===== config.mk =====
export PLATFORM = ihp-sg13g2
export DESIGN_NAME = spi_i2s_ipi_spi_shifter
export DESIGN_NICKNAME = d
export VERILOG_FILES = /design/src/rtl/spi_i2s_ipi_spi_shifter.sv
export SDC_FILE = /design/constraint.sdc
export NUM_CORES = 1
export LEC_CHECK = 0
export ABC_AREA = 1
export BUFFER_PORTS_ARGS = -buffer_cell sg13g2_buf_2
export CAP_MARGIN = 20
export CORE_MARGIN = 20
export CORE_UTILIZATION = 64
export DETAILED_ROUTE_END_ITERATION = 8
export GPL_TIMING_DRIVEN = 0
export PLACE_DENSITY_LB_ADDON = 0.15
export REMOVE_ABC_BUFFERS = 1
export SYNTH_ARGS = -nofsm -noshare
export SYNTH_HDL_FRONTEND = slang
export SYNTH_SLANG_ARGS = --single-unit
export TNS_END_PERCENT = 10

===== constraint.sdc =====
create_clock -name spis_clk -period 4.5 [get_ports spis_clk]
set_clock_uncertainty 0.05 [all_clocks]
set_input_delay 0.225 -clock spis_clk [delete_from_list [all_inputs] [get_ports spis_clk]]
set_output_delay 0.225 -clock spis_clk [all_outputs]
set_load 0.01 [all_outputs]

===== src/rtl/spi_i2s_ipi_spi_shifter.sv =====
// spi_i2s_ipi_spi_shifter
// SPI master shift engine paced by the clock-divider strobe. Every strobe
// advances exactly one SCK half-period, so the divider alone sets the bit rate.
// The frame configuration (mode, bit order, length) is captured at the
// handshake and stays frozen until the frame ends or is aborted.
module spi_i2s_ipi_spi_shifter #(
   parameter int PARAM_DATA_WIDTH = 32,
   parameter int PARAM_LEN_WIDTH  = 5
) (
   input  logic                        spis_clk,
   input  logic                        spis_rst_n,
   input  logic                        spis_enable_i,
   input  logic                        spis_time_base_i,
   input  logic                        spis_cpol_i,
   input  logic                        spis_cpha_i,
   input  logic                        spis_lsb_first_i,
   input  logic [PARAM_LEN_WIDTH-1:0]  spis_len_i,
   input  logic [PARAM_DATA_WIDTH-1:0] spis_tx_data_i,
   input  logic                        spis_tx_valid_i,
   output logic                        spis_tx_ready_o,
   output logic [PARAM_DATA_WIDTH-1:0] spis_rx_data_o,
   output logic                        spis_rx_valid_o,
   output logic                        spis_busy_o,
   output logic                        spis_sck_o,
   output logic                        spis_mosi_o,
   input  logic                        spis_miso_i,
   output logic                        spis_cs_n_o
);

   // Edge counter spans 0..2N-1, so it needs one bit more than the length field.
   localparam int CNT_WIDTH = PARAM_LEN_WIDTH + 1;

   typedef enum logic [1:0] {
      IDLE,
      SETUP,
      SHIFT,
      HOLD
   } state_t;

   state_t                      state;
   logic [PARAM_DATA_WIDTH-1:0] tx_word;
   logic [PARAM_DATA_WIDTH-1:0] rx_word;
   logic                        cpol_q;
   logic                        cpha_q;
   logic                        lsb_q;
   logic [PARAM_LEN_WIDTH-1:0]  len_q;
   logic [CNT_WIDTH-1:0]        edge_cnt;

   logic [PARAM_LEN_WIDTH-1:0]  bit_num;
   logic [PARAM_LEN_WIDTH-1:0]  next_bit_num;
   logic [PARAM_LEN_WIDTH-1:0]  cur_idx;
   logic [PARAM_LEN_WIDTH-1:0]  next_idx;
   logic [PARAM_LEN_WIDTH-1:0]  first_idx;
   logic                        last_edge;
   logic                        accept;

   // Map the serial bit position (edge_cnt/2) onto a word index for the frozen
   // bit order; the same index places outgoing and incoming bits.
   always_comb begin
      bit_num      = edge_cnt[CNT_WIDTH-1:1];
      next_bit_num = bit_num + PARAM_LEN_WIDTH'(1);
      cur_idx      = lsb_q ? bit_num : (len_q - bit_num);
      next_idx     = lsb_q ? next_bit_num : (len_q - next_bit_num);
      first_idx    = spis_lsb_first_i ? '0 : spis_len_i;
      last_edge    = (edge_cnt == {len_q, 1'b1});
      accept       = spis_enable_i && spis_tx_valid_i && spis_tx_ready_o;
   end

   // Frame sequencer: handshake, CS setup, 2N SCK half-periods, CS hold, with
   // enable-driven abort taking priority over any strobe.
   always_ff @(posedge spis_clk) begin
      if (!spis_rst_n) begin
         state           <= IDLE;
         tx_word         <= '0;
         rx_word         <= '0;
         cpol_q          <= 1'b0;
         cpha_q          <= 1'b0;
         lsb_q           <= 1'b0;
         len_q           <= '0;
         edge_cnt        <= '0;
         spis_tx_ready_o <= 1'b0;
         spis_rx_data_o  <= '0;
         spis_rx_valid_o <= 1'b0;
         spis_busy_o     <= 1'b0;
         spis_sck_o      <= 1'b0;
         spis_mosi_o     <= 1'b0;
         spis_cs_n_o     <= 1'b1;
      end else begin
         spis_rx_valid_o <= 1'b0;
         if ((state != IDLE) && !spis_enable_i) begin
            state           <= IDLE;
            spis_cs_n_o     <= 1'b1;
            spis_sck_o      <= cpol_q;
            spis_mosi_o     <= 1'b0;
            spis_busy_o     <= 1'b0;
            spis_tx_ready_o <= 1'b1;
         end else begin
            case (state)
               IDLE: begin
                  spis_sck_o <= spis_cpol_i;
                  if (accept) begin
                     tx_word         <= spis_tx_data_i;
                     rx_word         <= '0;
                     cpol_q          <= spis_cpol_i;
                     cpha_q          <= spis_cpha_i;
                     lsb_q           <= spis_lsb_first_i;
                     len_q           <= spis_len_i;
                     edge_cnt        <= '0;
                     spis_cs_n_o     <= 1'b0;
                     spis_busy_o     <= 1'b1;
                     spis_tx_ready_o <= 1'b0;
                     if (!spis_cpha_i) begin
                        spis_mosi_o <= spis_tx_data_i[first_idx];
                     end
                     state <= SETUP;
                  end else begin
                     spis_tx_ready_o <= 1'b1;
                     spis_busy_o     <= 1'b0;
                  end
               end
               SETUP: begin
                  if (spis_time_base_i) begin
                     edge_cnt <= '0;
                     state    <= SHIFT;
                  end
               end
               SHIFT: begin
                  if (spis_time_base_i) begin
                     spis_sck_o <= ~spis_sck_o;
                     edge_cnt   <= edge_cnt + CNT_WIDTH'(1);
                     if (!edge_cnt[0]) begin
                        if (!cpha_q) begin
                           rx_word[cur_idx] <= spis_miso_i;
                        end else begin
                           spis_mosi_o <= tx_word[cur_idx];
                        end
                     end else begin
                        if (cpha_q) begin
                           rx_word[cur_idx] <= spis_miso_i;
                        end else if (!last_edge) begin
                           spis_mosi_o <= tx_word[next_idx];
                        end
                     end
                     if (last_edge) begin
                        state <= HOLD;
                     end
                  end
               end
               HOLD: begin
                  if (spis_time_base_i) begin
                     spis_cs_n_o     <= 1'b1;
                     spis_mosi_o     <= 1'b0;
                     spis_rx_data_o  <= rx_word;
                     spis_rx_valid_o <= 1'b1;
                     spis_busy_o     <= 1'b0;
                     spis_tx_ready_o <= 1'b1;
                     state           <= IDLE;
                  end
               end
               default: begin
                  state <= IDLE;
               end
            endcase
         end
      end
   end

endmodule


# [Word level (Yosys, flattened, before mapping)]
# Cells that the tools add are included.
[word_totals] wordCells=118 reg_bits=118 out_inout_bits=38
[classes] reduce_logical=25 bitwise_logic=4 magnitude_cmp=4 mux=49 n_eq_ne=17 addsub=4
[ops] cell="$mux 32" count=5
[ops] cell="$pmux 32 s2" count=1
[ops] cell="$bwmux 32" count=1
[ops] cell="$ne 3x3->1 const B" count=7
[ops] cell="$mux 1" count=20
[ops] cell="$lt 5x6->1 const B" count=3
[ops] cell="$mux 6" count=3
[ops] cell="$pmux 6 s3" count=1
[ops] cell="$bmux 1 s5" count=3
[ops] cell="$mux 5" count=3
[ops] cell="$ne 2x2->1 const B" count=6
[ops] cell="$reduce_bool 3->1" count=4
[ops] cell="$mux 2" count=5
[ops] cell="$reduce_and 5->1" count=2
[ops] cell="$sub 5x5->5" count=2
[ops] cell="$reduce_and 3->1" count=3
[ops] cell="$pmux 1 s2" count=4
[ops] cell="$pmux 2 s4" count=1
[ops] cell="$reduce_and 8->1" count=1
[ops] cell="$add 6x1->6 const B" count=1
[ops] cell="$eq 6x6->1" count=1
[ops] cell="$reduce_and 2->1" count=3
[ops] cell="$reduce_and 6->1" count=1
[ops] cell="$reduce_bool 2->1" count=3
[ops] cell="12 further kinds" count=19

# [Logic depth before layout (Yosys ltp)]
# Gate-level depths: netlist of the first run.
[depth] ltp_word=11 ltp_mapped=20 ltp_nobuf=19

# [Worst setup path after synthesis of the first run]
# Ideal clock, no wire load.
[synth_timing] path_kind="register -> register" startpoint="register edge_cnt[2]" endpoint="register spis_mosi_o" path_stages_with_launch=20 period_less_slack_ns=1.446 setup_slack_ns=3.054 setup_ns=0.122 t_required_ns=4.328 arrival_ns=1.274 path_cell_list="dfrbpq_1 buf_16 nand2_2 inv_4 nand3_1 buf_2 nand3_1 nand2_2 xnor2_1 nor2_1 nor2b_2 inv_1 nand2_1 nand2_1 nand2_1 nand2_1 nor2_1 nor2_2 nand2_2 a21oi_2"
[synth_via] elab_chain_cells=10 elab_cells_between_ends=18 classes_between="add/sub: 3; eq/ne: 2; mux: 12; reduce/logical: 1"
[synth_rtl] item="start: declaration" line="47" text="logic [CNT_WIDTH-1:0] edge_cnt;"
[synth_rtl] item="start signal: assignment" line="130" text="edge_cnt <= edge_cnt + CNT_WIDTH'(1);"
[synth_rtl] item="$add 5x1->5" line="61" text="next_bit_num = bit_num + PARAM_LEN_WIDTH'(1);"
[synth_rtl] item="$sub 5x5->5" line="63" text="next_idx = lsb_q ? next_bit_num : (len_q - next_bit_num);"
[synth_rtl] item="$mux 5" line="63"
[synth_rtl] item="$bmux 1 s5" line="141" text="spis_mosi_o <= tx_word[next_idx];"
[synth_rtl] item="$mux 1 (not written as such)" line="141"
[synth_rtl] item="$mux 1" line="140" text="end else if (!last_edge) begin"
[synth_rtl] item="$mux 1" line="138" text="if (cpha_q) begin"
[synth_rtl] item="$mux 1" line="131" text="if (!edge_cnt[0]) begin"
[synth_rtl] item="$mux 1" line="128" text="if (spis_time_base_i) begin"
[synth_rtl] item="$pmux 1 s3" line="98" text="case (state)"
[synth_rtl] item="end signal: assignment" line="113" text="spis_mosi_o <= spis_tx_data_i[first_idx];"
[synth_rtl] item="end signal: assignment" line="135" text="spis_mosi_o <= tx_word[cur_idx];"
[synth_rtl] item="end signal: assignment" line="141"
[synth_rtl] item="end: declaration" line="25" text="output logic spis_mosi_o,"
# Several ways; a longest one is shown, not always the timed one. The select of a mux whose other input is x is not followed.
# A chain may end at the register's enable or synchronous reset.

# [Final worst setup path of the first run]
[layout_timing] startpoint="register state[1]" endpoint="register rx_word[31]"
[layout_via] elab_chain_cells=4 elab_cells_between_ends=12 classes_between="eq/ne: 5; mux: 1; bitwise: 1; reduce/logical: 5"
[layout_rtl] item="start: declaration" line="40" text="state_t state;"
[layout_rtl] item="start signal: assignment" line="73" text="state <= IDLE;"
[layout_rtl] item="start signal: assignment" line="91" text="state <= IDLE;"
[layout_rtl] item="start signal: assignment" line="115" text="state <= SETUP;"
[layout_rtl] item="branches (longest 4 deep; another with $reduce_and 6->1)"
[layout_rtl] item="end signal: indexed assignment" line="133" text="rx_word[cur_idx] <= spis_miso_i;"
[layout_rtl] item="end signal: indexed assignment" line="139" text="rx_word[cur_idx] <= spis_miso_i;"
[layout_rtl] item="end: declaration" line="42" text="logic [PARAM_DATA_WIDTH-1:0] rx_word;"
# Parallel ways; which one is timed is not known.

==> impl_metrics.yaml, run 1 <==
pwr:
  ir_worst_vdd_mv: 4.31
  pwr-share-comb_pct: 8.0
  power_leakage_nw: 309
  pwr-share-clk_pct: 46.1
  switchingPower_uw: 609
  seqPwrFrac_pct: 45.9
  internal_power_mw: 2.60
  p_sw_share_pct: 19.0
  power_density_nw_per_um2: 197
timing:
  hold_violations: 0
  worst_pin_slew_ns: 0.414
  drv_fanout: 1
  fmax_ghz: 0.416
  min_period_over_period_pct: 53.5
  slew_headroom_pct: 83.5
  rsz0062_at_grt: "false"
  fin_ws_ns: 2.09
  finalSetupViolCount: 0
  report.final.slew_viol_count: 0
  fin_crit_ns: 2.41
  fin_setup_tns_ns: 0
placement:
  post-dp-hpwl_um: 20600
  globalplace.congestion: 0.513
  port_buffers: 83
  post-place-ws_ns: 2.18
clock_network:
  ctsResizeCount: 0
  cts_tree: "built"
  root_buffer: "buf_8"
  cts.htree.levels: 5
  clk_pin_slew_worst_paths_ns: 0.02
  cts.sinks: 118
  max-clock-path-buffers: 3
  numCtsBuffers: 49
  clk_latency_ns: 0.36
route:
  postRouteAntennaNets: 0
  num_vias: 7158
  drt-total-wl_um: 28600
  viasPerCell: 5.82
  drt_pass1_iterations: 4
  drcViolationCount: 0
  drt_iter0_markers: 497
  wl_per_cell_um: 23.3
layout:
  final_cell_mix: "nand2_1, o21ai_1, a21oi_1"
  final_nets: 1267
  diodes: 0
  final_common_cell: "nand2_1"
  area_growth_pct: 27.1
  drive_above_1_share_pct: 19.4
die:
  die_h_um: 181
  taps: 0
  die_area_um2: 32900
  initial_core_util_pct: 66.7
  coreArea_um2: 19200
  io_pins: 84
  rows: 36
  die_w_um: 181
yosys:
  synth_top_area_share_pct: 45.1
  syn_area_per_cell_um2: 13.8
  yosys.area.top_type: "dfrbpq_1"
  ys.flop_type: "dfrbpq_1"
  yosysWarningCount: 1
  synth.distinct_cells: 33
  synth_area_leaders: "dfrbpq_1, o21ai_1, nand2_1"
  ys_ff_latch: 118
  synth_seq_area_share_pct: 45.1
  syn_inst: 926
  netlist_area_um2: 12800
critical_path:
  slowest_stage: "buf_1"
  cp.arrival_ns: 2.59
  crit_required_ns: 4.68
  cp-start-kind: "flop"
  cp_num_buf_inv: 8
  endpoint_kind: "flop"
  worstPathMaxFanout: 8
  worstPathCellList: "inv_2 -> buf_1 -> buf_1 -> buf_1 -> nor2_1 -> a21oi_1 -> inv_1 -> nor2_1 -> nand2_1 -> nor3_2 -> buf_1 -> buf_1 -> buf_1 -> nand2_1 -> a21oi_2"
  crit_type: "reg -> reg"
  cp_top_family: "buffers and inverters"
  max_stage_delay_ns: 0.22
  crit_top_cell: "buf_1"
run:
  max-cap-violations: 0
grt:
  grt_pass1_vias: 6968
  antenna_found_initial: 0
  grt_max_degree: 17
  grt_pass1_wl_um: 44800
  grt-ovfl-total: 0
  grt.total_usage_pct: 11.6
hold_path:
  hold_class: "in -> reg"
outcome:
  status: "finished, violations left"
  violations: "max-fanout violations"
[logic make-up after synthesis]
kind of cell	synth area share, %
other cells	0.0567
flops	45.1
simple gates	21.5
compound gates	22.6
xor+xnor	0.906
buf+inv	9.83
[registers in the layout (all words and copies together) (netlist names), 2 cells and up]
name and cells:
state 2, tx_word 32, edge_cnt 6, len_q 5
spis_rx_data_o 32, rx_word 32
[path summary, 6_finish.rpt]
kind | startpoint | to | slack (ns) | depth (start not counted)
worst max register to register | state[1] | rx_word[31] | 2.09 | 15
worst min-delay path | spis_tx_data_i[24] | tx_word[24] | 0.01 | 3
worst min register to register | spis_rx_data_o[7] | spis_rx_data_o[7] | 0.23 | 2
worst max-delay path | state[1] | rx_word[31] | 2.09 | 15
[layer usage]
metal / track usage (%) / vias up / share of wire [%] / wire length (um)
Metal1: - / 3607 / - / -
Metal2: 30.3 / 3202 / 51 / 14500
Metal3: 16.6 / 340 / 40 / 11600
Metal4: 1.15 / 9 / 8.5 / 2430
Metal5: 0 / - / 0.26 / 74
[area by class of cell]
cell class / count / area [um^2]
inverters: 122 / 717
flip-flops and latches: 118 / 5780
fillers: 698 / 2910
clock buffers: 49 / 1500
clock inverters: 10 / 54.4
tie cells: 118 / 856
repair buffers: 179 / 1610
multi-input cells: 633 / 5760
[synthesized netlist by cell type, types with 10 or more instances]
| master | count |
|---|---|
| nand2_1 | 157 |
| o21ai_1 | 134 |
| a21oi_1 | 124 |
| dfrbpq_1 | 118 |
| inv_1 | 107 |
| nor2_1 | 38 |
| nor2_2 | 34 |
| buf_1 | 31 |
| nand2_2 | 29 |
| a22oi_1 | 23 |
| nand3_1 | 23 |
| a21oi_2 | 18 |
| buf_2 | 10 |
| nor3_1 | 10 |
[worst reg2reg max path, stage delays in order (launching register included)]
cell and delay (ns):
dfrbpq_1 0.18, inv_2 0.03, buf_1 0.13, buf_1 0.21, buf_1 0.21, nor2_1 0.17, a21oi_1 0.11, inv_1 0.06
nor2_1 0.08, nand2_1 0.12, nor3_2 0.10, buf_1 0.18, buf_1 0.22, buf_1 0.22, nand2_1 0.11, a21oi_2 0.09
[power by group through the flow]
stage	clock [mW]	combinational (mW)	sequential, mW
floorplan	0	0.153	1.48
global placement	0	0.223	1.48
detailed placement	0	0.236	1.48
CTS	1.48	0.249	1.47
global route	1.54	0.285	1.47
finish	1.48	0.257	1.47
[repair_timing]
item	CTS	global route
setup buffers	0	0
endpoints found under the hold margin	17	1
setup endpoints to repair	0	0
hold buffers	17	1
[metrics by stage]
stage | util [%] | hold WS (ns) | total power, mW | instances | instance area [um^2]
final | 84.8 | 0.00985 | 3.21 | 1229 | 16300
after global routing | 84.8 | 0.00130 | 3.30 | 1229 | 16300
after CTS | 84.7 | 0.00136 | 3.20 | 1228 | 16300
after detailed placement | 75.2 | 0.227 | 1.72 | 1152 | 14400
after global placement | 72.2 | 0.226 | 1.71 | 1074 | 13900
after floorplan | - | 0.222 | 1.63 | 991 | 13100
Note: power is estimated with default switching activity, not from simulation.
==> inputs of run 2 (changes only) <==
ABC_AREA = 0   (was 1)
CORE_UTILIZATION = 60   (was 64)
clock period = 2.5 ns   (was 4.5 ns; I/O delays follow)
==> run 2 against run 1 <==
- the run still ends with max-fanout violations unresolved
- utilization decreased by 5.2 points
- highest routed layer unchanged
- first-iteration DRC count decreased by 1.6%
- worst hold slack improved by 0.026 ns
- design area increased by 3.8%
- combinational power increased by 44%
- register-to-register slack got worse by 2.0 ns
- count of clock-buffer cells in the layout unchanged
==> impl_metrics.yaml, run 2 <==
run:
  max-cap-violations: 0
layout:
  final_cell_mix: "a21oi_1, dfrbpq_1, tiehi"
  final_nets: 1148
  fillCellCount: 863
  diodes: 0
  post-route-util_pct: 79.6
  drive_above_1_share_pct: 14.9
  final_common_cell: "a21oi_1"
  top_regs: "rx_word: 32 flops, spis_rx_data_o: 32 flops, tx_word: 32 flops"
  area_growth_pct: 28.0
route:
  wl_metal4_um: 2190
  wl_per_cell_um: 26.7
  wl_metal3_um: 11800
  drcViolationCount: 0
  num_vias: 6784
  postRouteAntennaNets: 0
  drt-total-wl_um: 29600
  wl_metal2_um: 15600
  drt_iter0_markers: 489
  drt_pass1_iterations: 5
  viasPerCell: 6.11
critical_path:
  worstPathMaxFanout: 8
  ff2ff_path_depth: 14
  r2r_end: "rx_word[25]"
  regToRegStartpoint: "lsb_q"
  crit_type: "reg -> reg"
  cp-start-kind: "flop"
  crit_required_ns: 2.68
  regToRegSetupSlack_ns: 0.14
  cp.arrival_ns: 2.54
  endpoint_kind: "flop"
grt:
  grt_pass1_wl_um: 46100
  antenna_found_initial: 0
  grt.total_usage_pct: 11.1
  grt_max_degree: 17
  grt-ovfl-total: 0
  grt_pass1_vias: 6743
hold_path:
  min_to: "spis_rx_data_o[2]"
  whs_path_depth: 3
  hold_start: "spis_rst_n"
  hold_class: "in -> reg"
yosys:
  syn_area_per_cell_um2: 16.6
  yosys.area.top_type: "dfrbpq_1"
  synth_commonest_cells: "a21oi_1, dfrbpq_1, nand2_1"
  synth.distinct_cells: 41
  syn_inst: 795
  netlist_area_um2: 13200
  ys.flop_type: "dfrbpq_1"
  synth_seq_area_share_pct: 43.8
  yosysMostFrequentCell: "a21oi_1"
  ys_ff_latch: 118
  synth_area_leaders: "dfrbpq_1, a21oi_1, mux4_1"
  synth_top_area_share_pct: 43.8
  yosysWarningCount: 1
clock_network:
  cts_tree: "built"
  max-clock-path-buffers: 3
  cts.htree.levels: 5
  numCtsBuffers: 49
  cts.sinks: 118
  clk_latency_ns: 0.36
  clk_pin_slew_worst_paths_ns: 0.02
  root_buffer: "buf_8"
die:
  coreArea_um2: 21200
  taps: 0
  die_area_um2: 35500
  rows: 38
  die_w_um: 188
  die_h_um: 188
  initial_core_util_pct: 62.2
  io_pins: 84
pwr:
  power_leakage_nw: 399
  power_density_nw_per_um2: 333
  ir_worst_vdd_mv: 3.97
outcome:
  violations: "max-fanout violations"
  status: "finished, violations left"
placement:
  post-dp-hpwl_um: 21600
  post-place-ws_ns: -0.319
  port_buffers: 83
  globalplace.congestion: 0.542
timing:
  min_period_over_period_pct: 94.5
  drv_fanout: 1
  fmax_ghz: 0.423
  report.final.slew_viol_count: 0
  fin_ws_ns: 0.137
  fin_setup_tns_ns: 0
  slew_headroom_pct: 83.6
  worst_pin_slew_ns: 0.412
  rsz0062_at_grt: "false"
  hold_violations: 0
  finalSetupViolCount: 0
  fin_crit_ns: 2.36
## run 2: what timing repair did
action,4_1_cts,5_1_grt
endpoints found under the hold margin,41,0
resized for setup,5,3
pin swaps,0,1
endpoints found under the setup margin,25,28
setup buffers,2,5
cloned,0,0
hold buffers,41,0
## run 2: how the worst max path moves through the flow
stage | from | end | cells past startpoint
floorplan | spis_tx_ready_o | spis_mosi_o | 6
CTS | lsb_q | rx_word[18] | 13
finish | lsb_q | rx_word[25] | 14
global placement | spis_enable_i | spis_mosi_o | 7
detailed placement | lsb_q | rx_word[21] | 13
global route | lsb_q | rx_word[25] | 14
## run 2: area by class of cell
cell class	count	area (um^2)	area share (%)
clock inverters	10	54.4	0.322
clock buffers	49	1500	8.90
flip-flops and latches	118	5780	34.2
multi-input cells	588	6470	38.3
repair buffers	214	2170	12.8
tie cells	118	856	5.07
inverters	13	76.2	0.451
## run 2: critical path: stages, from the launching register on
cell and delay, ns:
dfrbpq_1 0.20, buf_1 0.18, inv_2 0.08, buf_2 0.15, nand2_1 0.10, o21ai_1 0.14
xnor2_1 0.12, buf_2 0.19, buf_2 0.19, nor2b_1 0.21, buf_2 0.21, nor2b_2 0.15
buf_8 0.10, nand2_1 0.05, a21oi_1 0.10
## run 2: kinds of logic after synthesis
| logic type | count (synthesis) | synth area share (%) |
|---|---|---|
| AO/OA/AOI/OAI | 202 | 14.3 |
| XOR/XNOR | 20 | 2.20 |
| buffers and inverters | 88 | 7.28 |
| flip-flops | 118 | 43.8 |
| multiplexers | 69 | 13.0 |
| other | 1 | 0.0550 |
| AND/OR/NAND/NOR | 297 | 19.5 |
## run 2: power by group
| group | internal [mW] | switching (mW) |
|---|---|---|
| registers | 2.59 | 0.0133 |
| logic | 0.183 | 0.187 |
| clock network | 1.90 | 0.755 |
## run 2: per-layer routing
layer | track usage, % | share of wire (%) | up-vias
Metal1 | - | - | 3356
Metal2 | 29.5 | 53 | 3103
Metal3 | 15.4 | 40 | 323
Metal4 | 1.18 | 7.4 | 2
Metal5 | 0 | 0.017 | -
## run 2: per-stage QoR
step	hold slack, ns	area (um^2)	std cells	power, mW
after floorplan	0.150	13200	837	2.84
after global placement	0.240	13900	920	2.93
after detailed placement	0.248	14500	1003	2.94
after CTS	0.0126	16800	1105	5.64
after global routing	0.0221	16900	1110	5.78
final	0.0354	16900	1110	5.64
==> inputs of run 3 (changes only) <==
--- a/config.mk
+++ b/config.mk
@@ -7,3 +7,3 @@
 export LEC_CHECK = 0
-export ABC_AREA = 0
+export ABC_AREA = 1
 export BUFFER_PORTS_ARGS = -buffer_cell sg13g2_buf_2
@@ -11,5 +11,4 @@
 export CORE_MARGIN = 20
-export CORE_UTILIZATION = 60
+export CORE_UTILIZATION = 59
 export DETAILED_ROUTE_END_ITERATION = 8
-export GPL_TIMING_DRIVEN = 0
 export PLACE_DENSITY_LB_ADDON = 0.15
--- a/constraint.sdc
+++ b/constraint.sdc
@@ -4,2 +4,2 @@
 set_output_delay 0.125 -clock spis_clk [all_outputs]
-set_load 0.01 [all_outputs]
+set_load 0.005 [all_outputs]
==> run 3 against run 2 <==
- the flow still finishes with violations (max-fanout violations)
- sequential power increased by 2%
- utilization shrank 0.81 points
- setup slack better by 0.52 ns
- power grew 2.3%
- clock power is essentially flat
- wire length is 8.6% lower
- global-route usage decreased by 0.69 points
- worst hold slack got worse by 0.0092 ns
- count of clock-buffer cells in the layout unchanged
- maximum frequency increased by 28%
- first-iteration DRC count decreased by 14%
- critical endpoint is now spis_mosi_o
- largest cell class is now registers
- highest routed layer unchanged
==> impl_metrics.yaml, run 3 (synthesis gave the netlist of run 1 again) <==
outcome:
  status: "finished, violations left"
  violations: "max-fanout violations"
critical_path:
  regToRegStartpoint: "edge_cnt[1]"
  endpoint_kind: "flop"
  cp-start-kind: "flop"
  worstPathMaxFanout: 8
  crit_type: "reg -> reg"
  cp.arrival_ns: 2.04
  max_stage_delay_ns: 0.24
  regToRegSetupSlack_ns: 0.65
  r2r_end: "spis_mosi_o"
  cp_num_buf_inv: 3
  slowest_stage: "dfrbpq_1"
  crit_required_ns: 2.69
  ff2ff_path_depth: 21
  crit_top_cell: "nand2_1"
  worstPathCellList: "nand2_2 -> nand2_2 -> nand2_2 -> nand2_2 -> buf_2 -> buf_2 -> buf_1 -> nand2_1 -> o21ai_1 -> nand2_1 -> nand2_1 -> nand2_1 -> nand2_1 -> nand2_1 -> nand2_1 -> nand2_1 -> nand2_1 -> nor2_1 -> nor2_2 -> nand2_2 -> a21oi_2"
  cp_top_family: "simple AND/OR/NAND/NOR gates"
clock_network:
  clk_latency_ns: 0.36
  max-clock-path-buffers: 3
  cts_tree: "built"
  root_buffer: "buf_8"
  cts.htree.levels: 5
  cts.sinks: 118
  clk_pin_slew_worst_paths_ns: 0.03
  cts_setup_buffers: 0
  numCtsBuffers: 49
layout:
  diodes: 0
  top_regs: "rx_word: 32 flops, spis_rx_data_o: 32 flops, tx_word: 32 flops"
  final_nets: 1282
  stdcell_area_um2: 16600
  area_growth_pct: 29.8
  final_common_cell: "nand2_1"
  drive_above_1_share_pct: 19.5
  post-route-util_pct: 78.8
  final_cell_mix: "nand2_1, o21ai_1, a21oi_1"
  fillCellCount: 907
  instances_no_fill: 1244
pwr:
  ir_worst_vdd_mv: 5.70
  power_leakage_nw: 399
  power_density_nw_per_um2: 347
timing:
  drv_fanout: 1
  finalSetupViolCount: 0
  min_period_over_period_pct: 73.9
  hold_violations: 0
  fmax_ghz: 0.541
  report.final.slew_viol_count: 0
  fin_crit_ns: 1.85
  worst_pin_slew_ns: 0.446
  rsz0062_at_grt: "false"
  slew_headroom_pct: 82.2
placement:
  post-dp-hpwl_um: 20000
  port_buffers: 83
  globalplace.congestion: 0.517
  place_inst: 1143
  placed_cell_area_um2: 14400
die:
  taps: 0
  die_w_um: 187
  die_h_um: 187
  rows: 38
  initial_core_util_pct: 60.7
  io_pins: 84
  coreArea_um2: 21100
  die_area_um2: 35100
route:
  num_vias: 7044
  drt-total-wl_um: 27000
  drt_pass1_iterations: 4
  wl_per_cell_um: 21.7
  drt_iter0_markers: 421
  drcViolationCount: 0
  postRouteAntennaNets: 0
  viasPerCell: 5.66
grt:
  antenna_found_initial: 0
  grt_pass1_vias: 7018
  grt_util_metal3_pct: 15.0
  grt_max_degree: 17
  grt-busiest-layer: "Metal2"
  grt-ovfl-total: 0
  grt_pass1_wl_um: 43500
  metal2_usage_pct: 27.3
  use_metal4_pct: 0.757
  grt.total_usage_pct: 10.4
hold_path:
  hold_start: "spis_rst_n"
  hold_class: "in -> reg"
  min_to: "tx_word[6]"
  whs_path_depth: 4
run:
  max-cap-violations: 0
==> run 3: cell count changes in the layout (fill, tap and decap cells not counted), moves of 17 or more <==
cell and delta:
inv_1 +97, o21ai_1 +74, nand2b_1 -54, a21oi_2 +17, mux2_1 -45, nand2_2 +28
nand2_1 +67, and2_1 -34, a22oi_1 +17, mux4_1 -23, nor2_2 +30
==> run 3: how the worst max path moves through the flow <==
stage | startpoint | endpoint | slack, ns | cells after the start
3_3_place_gp | edge_cnt[1] | spis_mosi_o | 0.72 | 21
6_report | edge_cnt[1] | spis_mosi_o | 0.65 | 21
2_1_floorplan | state[1] | cpha_q | -0.25 | 6
3_5_place_dp | edge_cnt[1] | spis_mosi_o | 0.68 | 21
4_1_cts | edge_cnt[1] | spis_mosi_o | 0.67 | 21
5_1_grt | edge_cnt[1] | spis_mosi_o | 0.44 | 21
==> run 3: power breakdown <==
part | total (mW) | internal [mW] | switching [mW]
combinational | 0.466 | 0.170 | 0.296
clock | 2.65 | 1.90 | 0.744
sequential | 2.65 | 2.62 | 0.0294
==> run 3: what timing repair did <==
item                                   4_1_cts  5_1_grt
resized for setup                            0        0
endpoints found under the hold margin       42        0
hold buffers                                42        0
==> run 3: metal layers <==
metal / share of wire, % / wire length, um
Metal5: 0.018 / 5
Metal4: 5.9 / 1600
Metal3: 41 / 11000
Metal2: 53 / 14400
==> run 3: cell type report <==
type	instances	area (um^2)	share of cell area (%)
timing repair buffer	194	1950	11.7
clock inverter	10	54.4	0.327
sequential	118	5780	34.8
clock buffer	49	1500	9.05
multi-input combinational	633	5760	34.7
tie	118	856	5.15
inverter	122	717	4.31
==> run 3: per-stage QoR <==
step	TNS (ns)	setup slack (ns)	hold WS, ns	total power, mW
floorplan	-2.82	-0.250	0.150	2.94
global placement	0	0.725	0.225	3.07
detailed placement	0	0.684	0.227	3.08
CTS	0	0.671	0.00559	5.77
global route	0	0.444	0.0142	5.94
finish	0	0.653	0.0262	5.77
==> run 3: worst reg2reg max path, stage delays in order (launching register included) <==
cell and delay, ns:
dfrbpq_1 0.24, nand2_2 0.12, nand2_2 0.06, nand2_2 0.05, nand2_2 0.06, buf_2 0.14
buf_2 0.12, buf_1 0.16, nand2_1 0.08, o21ai_1 0.06, nand2_1 0.07, nand2_1 0.05
nand2_1 0.05, nand2_1 0.04, nand2_1 0.05, nand2_1 0.04, nand2_1 0.05, nand2_1 0.04
nor2_1 0.04, nor2_2 0.06, nand2_2 0.06, a21oi_2 0.05
